--- src/rtl/fifo_burst_reader.sv ---
// fifo_burst_reader: pops a fixed-length burst from a show-ahead FIFO onto a valid/ready stream.
// Optional checksum tail beat enabled by defining FIFO_BURST_READER_CHECKSUM_EN.
module fifo_burst_reader #(
  parameter int DATA_W = 8,
  parameter int LEN_W  = 4
) (
  input  logic              clock,
  input  logic              reset_n,
  input  logic [DATA_W-1:0] fifo_data,
  input  logic              fifo_empty,
  output logic              fifo_rn,
  input  logic              start,
  input  logic [LEN_W-1:0]  burst_len,
  output logic              busy,
  output logic              done,
  output logic [DATA_W-1:0] m_data,
  output logic              m_valid,
  input  logic              m_ready,
  output logic              m_last
);
  typedef enum logic [1:0] {IDLE, XFER, TAIL} state_t;
  state_t            state_q, state_d;
  logic [LEN_W:0]    rem_q, rem_d;
  logic [DATA_W-1:0] data_q, data_d;
  logic              valid_q, valid_d, last_q, last_d, done_q, done_d;
  logic              free, hs;
`ifdef FIFO_BURST_READER_CHECKSUM_EN
  logic [7:0]        sum_q, sum_d;
`endif
  assign free    = !valid_q || m_ready;
  assign hs      = valid_q && m_ready;
  assign fifo_rn = (state_q == XFER) && (rem_q != '0) && !fifo_empty && free;
  assign busy    = state_q != IDLE;
  assign done    = done_q;
  assign m_data  = data_q;
  assign m_valid = valid_q;
  assign m_last  = last_q;
  // Next state, burst counter and output register loading
  always_comb begin
    state_d = state_q;
    rem_d   = rem_q;
    data_d  = data_q;
    valid_d = valid_q && !m_ready;
    last_d  = hs ? 1'b0 : last_q;
    done_d  = 1'b0;
`ifdef FIFO_BURST_READER_CHECKSUM_EN
    sum_d   = sum_q;
`endif
    case (state_q)
      IDLE: if (start) begin
        state_d = XFER;
        rem_d   = (burst_len == '0) ? {1'b1, {LEN_W{1'b0}}} : {1'b0, burst_len};
`ifdef FIFO_BURST_READER_CHECKSUM_EN
        sum_d   = '0;
`endif
      end
      XFER: if (fifo_rn && rem_q == (LEN_W+1)'(1)) state_d = TAIL;
      TAIL: begin
`ifdef FIFO_BURST_READER_CHECKSUM_EN
        if (!last_q && free) begin
          data_d  = DATA_W'(sum_q);
          valid_d = 1'b1;
          last_d  = 1'b1;
        end else if (last_q && hs) begin
          state_d = IDLE;
          done_d  = 1'b1;
        end
`else
        if (hs) begin
          state_d = IDLE;
          done_d  = 1'b1;
        end
`endif
      end
      default: state_d = IDLE;
    endcase
    if (fifo_rn) begin
      data_d  = fifo_data;
      valid_d = 1'b1;
      rem_d   = rem_q - (LEN_W+1)'(1);
`ifdef FIFO_BURST_READER_CHECKSUM_EN
      last_d  = 1'b0;
      sum_d   = sum_q + 8'(fifo_data);
`else
      last_d  = rem_q == (LEN_W+1)'(1);
`endif
    end
  end
  // State and output registers, cleared immediately on reset
  always_ff @(posedge clock or negedge reset_n) begin
    if (!reset_n) begin
      state_q <= IDLE;
      rem_q   <= '0;
      data_q  <= '0;
      valid_q <= 1'b0;
      last_q  <= 1'b0;
      done_q  <= 1'b0;
    end else begin
      state_q <= state_d;
      rem_q   <= rem_d;
      data_q  <= data_d;
      valid_q <= valid_d;
      last_q  <= last_d;
      done_q  <= done_d;
    end
  end
`ifdef FIFO_BURST_READER_CHECKSUM_EN
  // Running modulo-256 sum of the words popped in the current burst
  always_ff @(posedge clock or negedge reset_n) begin
    if (!reset_n) sum_q <= '0;
    else          sum_q <= sum_d;
  end
`endif
endmodule

--- config.mk ---
export PLATFORM = ihp-sg13g2
export DESIGN_NAME = fifo_burst_reader
export DESIGN_NICKNAME = d
export VERILOG_FILES = /design/src/rtl/fifo_burst_reader.sv
export SDC_FILE = /design/constraint.sdc
export NUM_CORES = 1
export LEC_CHECK = 0
export BUFFER_PORTS_ARGS = -buffer_cell sg13g2_buf_2
export CAP_MARGIN = 20
export CORE_AREA = 20 20 83 86
export CTS_CLUSTER_DIAMETER = 120
export DETAILED_ROUTE_END_ITERATION = 7
export DIE_AREA = 0 0 103 106
export GPL_TIMING_DRIVEN = 0
export HOLD_SLACK_MARGIN = 0.03
export PLACE_DENSITY = 0.72
export SYNTH_ARGS = -nofsm -noshare
export SYNTH_HDL_FRONTEND = slang
export SYNTH_SLANG_ARGS = --single-unit
--- constraint.sdc ---
create_clock -name clock -period 1.5 [get_ports clock]
set_clock_uncertainty 0.15 [all_clocks]
set_input_delay 0.075 -clock clock [delete_from_list [all_inputs] [get_ports clock]]
set_output_delay 0.075 -clock clock [all_outputs]
set_load 0.02 [all_outputs]
==> run summary, run 1 <==
Final weighted congestion of routability-driven global placement: 0.533
Grt ovf: 0
Most used flip-flop cell after synthesis: dfrbpq_1
Fillcell total: 204
Die Ht: 106 um
Setup slack at placement: 0.0841 ns
Final WS setup: 0.104 ns
Count of buffering cells on the critical path with inverters included: 2
Metal4 usage in global routing: 0
Standard cell core area: 3770 um2
Class of the worst hold path: primary input to asynchronous set/reset pin
Required time at the endpoint of the critical path: 1.42 ns
Most frequently used cell type in the post-synthesis netlist: dfrbpq_1
CTS sink cnt: 18
Setup TNS: 0 ns
Fraction of final layout cells with drive strength greater than 1: 0.286
Worst-case clock buffer depth: 2
Maximum level of the CTS H-tree: 2
Syn. warnings: 1
Net count of the finished layout: 150
Biggest cell delay along the critical path: 0.23 ns
Outcome: finished clean
Vias per inst: 5.79
Die width: 103 um
Wire per inst: 25.3 um
Final antenna-violating net count: 0
Synthesis-stage register bit count: 18
CTS tree: built
Number of global-route vias before repair: 817
Number of max-fanout violations in the final report: 0
Total GRT Usage: 0.0455
Worst rel slew slack: 0.894
Antenna Diode Count: 0
Vias: 770
Register area: 882 um2
# rows: 16
Synthesized area: 1510 um2
Post-synthesis cell count: 76
Global-route wire length before repair: 5260 um
Most used routing layer: Metal2
Arrival time at the worst endpoint: 1.32 ns
Most instantiated cells after synthesis: dfrbpq_1, mux2_1, nand2_1
Clock edge transition at the registers on the reported setup and hold paths: 0.06 ns
Final HPWL from detailed placement: 2470 um
Unrepaired setup endpoints after global routing: false
Pwr Density: 837 nW/um2
Total leakage power: 118 nW
Starting DRC count in detailed routing: 40
# Max-Cap Violations: 0
Initial standard-cell utilization of the core: 0.400
Metal3 Usage GRT: 0.0767
Highest fanout seen on the critical path: 8
Setup slack of the worst register-to-register path: 0.10 ns
List of cells traversed by the critical path: nor2_1 -> a21o_1 -> buf_8 -> buf_1 -> mux2_1
Final hold violation count: 0
Ratio of final minimum period to clock period: 0.931
DRT Pass-1 Iters: 4
Leading cell types by total area after synthesis: dfrbpq_1, mux2_1, nand2_1, nand3b_1, nand3_1
DIE AREA: 10900 um2
Number of placed I/O pins: 30
Metal2 routing resource usage after global routing: 0.110
Shortest period the worst path allows: 1.40 ns
Clock latency at the later pin of the worst-skew pair: 0.20 ns
Clock buffers created by TritonCTS: 5
Root buf cell: buf_2
Number of port buffers: 29
Least-Margin Pin Slew: 0.266 ns
Mapped Avg Cell Area: 19.8 um2
Fmax: 716 MHz
Kind of end point of the critical path: register
Antenna violations before repair: 0
Count of pins over their slew limit: 0
Kind of cell adding the most delay to the critical path: buffers and inverters
Sequential cell area fraction in the yosys report: 0.585
Peak supply drop: 3.28 mV
Area used by multi-input combinational logic: 577 um2
Critical path startpoint category: register
Syn nets: 93
Largest net degree at the start of global routing: 9
Critical-path cell with the highest stage delay: dfrbpq_1
Critical path type: register to register
Layout Area Growth over Synthesis: 41.4%
Fraction of post-synthesis cell area in the top cell type by area: 0.585
Count of inserted tapcells: 0
Library cell with the largest summed area after synthesis: dfrbpq_1
Total power: 1.78 mW
Final setup vio count: 0
Count of different cell masters after synthesis: 22
DRC viols: 0
Detailed-route wire length: 3370 um
power breakdown:
| part | internal (mW) | switching (mW) | total [mW] |
|---|---|---|---|
| clock | 0.0703 | 0.109 | 0.179 |
| combinational | 0.296 | 0.291 | 0.588 |
| sequential | 0.920 | 0.0968 | 1.02 |
repair_timing:
item | 4_1_cts | 5_1_grt
hold endpoints to repair | 18 | 0
gates resized for setup | 0 | 1
endpoints found under the setup margin | 0 | 6
setup buffers | 0 | 1
hold buffers | 16 | 0
per-stage QoR:
step,hold WS (ns),utilization,cells,cell area [um2]
after global routing,0.133,0.565,133,2130
after detailed placement,0.103,0.477,109,1800
after CTS,0.107,0.561,132,2120
final,0.119,0.565,133,2130
after floorplan,0.0206,-,76,1510
after global placement,0.102,0.469,105,1770
placed cells by master (no fill, tap or decap), drive strengths merged:
| cell type | count |
|---|---|
| a21o | 1 |
| a21oi | 2 |
| a221oi | 2 |
| a22oi | 1 |
| and2 | 2 |
| and3 | 1 |
| buf | 40 |
| dfrbpq | 18 |
| dlygate4sd3 | 16 |
| inv | 8 |
| mux2 | 8 |
| nand2 | 8 |
| nand2b | 1 |
| nand3 | 5 |
| nand3b | 4 |
| nand4 | 2 |
| nor2 | 3 |
| nor2b | 1 |
| nor3 | 3 |
| nor4 | 2 |
| o21ai | 4 |
| or3 | 1 |
registers in the layout, summed over array words and instances, names as in the netlist:
register	count
m_data	8
m_last	1
rem_q	5
state_q	2
m_valid	1
done	1
layer usage:
metal	routed length (um)	vias to the layer above	part of all wire
Metal4	23	0	0.0068
Metal1	-	398	-
Metal5	0	-	0
Metal2	1690	366	0.50
Metal3	1660	6	0.49
path summary, 6_finish.rpt:
path | start | endpoint | cells past startpoint
max in group asynchronous | reset_n | m_data[0] | 3
min | reset_n | rem_q[1] | 2
min reg2reg | m_last | m_last | 2
max reg2reg | rem_q[0] | m_data[6] | 5
min in group clock | fifo_empty | rem_q[3] | 5
max | rem_q[0] | m_data[6] | 5
kinds of logic after synthesis:
logic type	share of synthesized area
simple gates	0.211
compound gates	0.0710
flops	0.585
mux	0.0963
buf+inv	0.0373
cell type report:
class                           instances  share of cell area
Buffer                                  1              0.0111
Clock buffer                            5              0.0213
Clock inverter                          2             0.00511
Inverter                                6              0.0153
Multi-Input combinational cell         51               0.271
Sequential cell                        18               0.414
Timing Repair Buffer                   50               0.263
No activity file was read; power rests on OpenSTA's default activity.
==> run 2, diff against run 1 <==
GPL_TIMING_DRIVEN = default   (was 0)
RECOVER_POWER = 50   (was default)
==> run 2 against run 1 <==
Core utilization down 1.5 points. Sequential share of layout area increased by 1.1 points. Hold slack got worse by 0.030 ns. Non-clock buffer count decreased by 2. Total power is 4.3% lower. Clock power about the same. First-iteration DRC count is 10% lower. Global-route usage is 0.21 points lower. Wire length shrank 5.3%. Sequential power about the same. Setup slack worse by 0.031 ns. Critical path depth is 3 higher. Critical path type is now primary input to primary output. Critical endpoint is now fifo_rn.
==> run summary, run 2 (synthesized netlist as in run 1, its figures left out) <==
Fmax: 701 MHz (-2.2%)
Clock latency at the later pin of the worst-skew pair: 0.19 ns (about the same)
Final WS setup: 0.0729 ns (-0.0312 ns)
Final setup vio count: 0 (unchanged)
Hold path startpoint: fifo_empty
Vias: 760 (-1.3%)
Arrival time at the worst endpoint: 1.20 ns (-0.12 ns)
Total GRT Usage: 0.0433 (-0.00212)
Outcome: finished clean
Layout Area Growth over Synthesis: 37.7%
Count of pins over their slew limit: 0 (unchanged)
Clock buffers created by TritonCTS: 5 (unchanged)
Final antenna-violating net count: 0 (unchanged)
Grt ovf: 0 (unchanged)
Final Non-Filler Cells: 131 (-1.5%)
CTS sink cnt: 18 (unchanged)
Worst hold slack across all endpoints: 0.0892 ns (-0.0298 ns)
Worst rel slew slack: 0.906 (+0.0119)
DRT Pass-1 Iters: 4 (unchanged)
Sequential power share: 0.593 (+0.023)
Metal3 Usage GRT: 0.0744 (-0.00230)
Number of port buffers: 29 (unchanged)
Metal2 routing resource usage after global routing: 0.103 (-0.00690)
Cell Count Post-Placement: 108 (-0.92%)
Commonest cells after routing, fill and taps aside: buf_2, dfrbpq_1, dlygate4sd3_1
Setup TNS: 0 ns (unchanged)
Detailed-route wire length: 3190 um (-5.3%)
Worst-case clock buffer depth: 2 (unchanged)
Most repeated library cell on the critical path: buf_2
DIE AREA: 10900 um2 (unchanged)
Final hold violation count: 0 (unchanged)
Class of the worst hold path: primary input to register
Maximum level of the CTS H-tree: 2 (unchanged)
Summed area of non-filler cells in the final layout: 2080 um2 (-2.6%)
Wire per inst: 24.4 um (-3.9%)
Number of placed I/O pins: 30 (unchanged)
Worst setup path startpoint: m_ready
Initial standard-cell utilization of the core: 0.400 (unchanged)
Net count of the finished layout: 148 (-1.3%)
Clock edge transition at the registers on the reported setup and hold paths: 0.06 ns (about the same)
Root buf cell: buf_2
Metal4 Wirelength: 15 um (-35%)
Count of inserted tapcells: 0 (unchanged)
Die Ht: 106 um (unchanged)
Routed length on Metal2: 1530 um (-9.5%)
Vias per inst: 5.80 (+0.21%)
Peak supply drop: 5.62 mV (+71%)
Most common library cell in the layout ignoring fill and taps: buf_2
Fraction of final layout cells with drive strength greater than 1: 0.198 (-0.0872)
List of cells traversed by the critical path: dlygate4sd3_1 -> buf_2 -> nand2b_2 -> nand3_1 -> a21o_2 -> buf_2 -> inv_1 -> buf_2
Source of the worst register-to-register timing path: state_q[0]
Least-Margin Pin Slew: 0.236 ns (-0.0297 ns)
# Max-Cap Violations: 0 (unchanged)
Net switching power figure: 0.476 mW (-4.2%)
Area after detailed placement: 1780 um2 (-1.2%)
Final HPWL from detailed placement: 2380 um (-3.8%)
Most used routing layer: Metal2
Proportion of power drawn by the clock network: 0.104 (+0.003)
Kind of end point of the critical path: primary output
Count of buffering cells on the critical path with inverters included: 5 (+3)
Critical path type: primary input to primary output
Total leakage power: 120 nW (+1.6%)
Length of routed Metal3 wiring: 1650 um (-0.60%)
Ratio of final minimum period to clock period: 0.951 (+0.0208)
Combinational group share of total power: 0.302 (-0.028)
Biggest cell delay along the critical path: 0.35 ns (+0.12 ns)
Internal Power: 1.23 mW (-4.3%)
Highest fanout seen on the critical path: 7 (-1)
Metal4 usage in global routing: 0 (unchanged)
Share of the core filled with cells in the final layout: 0.550 (-0.0149)
Number of max-fanout violations in the final report: 0 (unchanged)
Kind of cell adding the most delay to the critical path: buffers and inverters
Antenna Diode Count: 0 (unchanged)
CTS tree: built
Largest net degree at the start of global routing: 9 (unchanged)
Die width: 103 um (unchanged)
# rows: 16 (unchanged)
Required time at the endpoint of the critical path: 1.27 ns (-0.15 ns)
Global-route wire length before repair: 5150 um (-2.2%)
Unrepaired setup endpoints after global routing: false
Setup slack at placement: 0.219 ns (+0.135 ns)
Fillcell total: 208 (+2.0%)
Final weighted congestion of routability-driven global placement: 0.529 (-0.69%)
Pwr Density: 823 nW/um2 (-1.7%)
Standard cell core area: 3770 um2 (unchanged)
DRC viols: 0 (unchanged)
Antenna violations before repair: 0 (unchanged)
Shortest period the worst path allows: 1.43 ns (+0.0312 ns)
Sw frac: 0.279 (about the same)
Critical path startpoint category: primary input
Total power: 1.71 mW (-4.3%)
Critical-path cell with the highest stage delay: dlygate4sd3_1
Number of global-route vias before repair: 809 (-0.98%)
Number of flip-flops under the largest register name: 8 (unchanged)
Starting DRC count in detailed routing: 36 (-10%)
-- run 2: changes by cell type in the layout (fill, tap and decap cells not counted) --
cell / change
buf_8: -1
buf_2: -11
a21o_2: +1
nor3_2: -1
nor3_1: +1
buf_1: +10
a21o_1: -1
-- run 2: power groups by stage --
stage                     combinational (mW)  clock, mW  sequential [mW]
after floorplan                        0.274          0             1.08
after global placement                 0.507          0             1.02
after detailed placement               0.518          0             1.02
after CTS                              0.545      0.184             1.01
after global routing                   0.568      0.199             1.03
final                                  0.516      0.178             1.01
-- run 2: path summary, 6_finish.rpt --
kind | endpoint | slack [ns] | cells after the start
max reg2reg | rem_q[4] | 0.17 | 5
max in group asynchronous | m_last | 0.56 | 3
max | fifo_rn | 0.07 | 8
min reg2reg | m_last | 0.16 | 2
min in group asynchronous | rem_q[0] | 0.33 | 2
min | m_valid | 0.09 | 5
-- run 2: what timing repair did --
action / CTS / global route
endpoints found under the hold margin: 20 / 0
hold buffers: 16 / 0
resized for setup: 0 / 1
setup buffers: 0 / 0
setup endpoints to repair: 0 / 1
-- run 2: area by class of cell --
type	instances	area, um2	share of cell area
Sequential cell	18	882	0.425
Multi-Input combinational cell	51	572	0.275
Timing Repair Buffer	49	533	0.257
Clock buffer	5	45.4	0.0219
Inverter	6	32.7	0.0157
Clock inverter	2	10.9	0.00524
-- run 2: tightest hold or removal path, cell delays in order --
cell	delay, ns
buf_2	0.06
nor2_2	0.03
nand3_1	0.05
a21o_2	0.12
nand2_1	0.06
-- run 2: metal layers --
metal	vias up	part of all wire
Metal1	393	-
Metal2	360	0.48
Metal3	7	0.52
Metal4	0	0.0047
Metal5	-	0
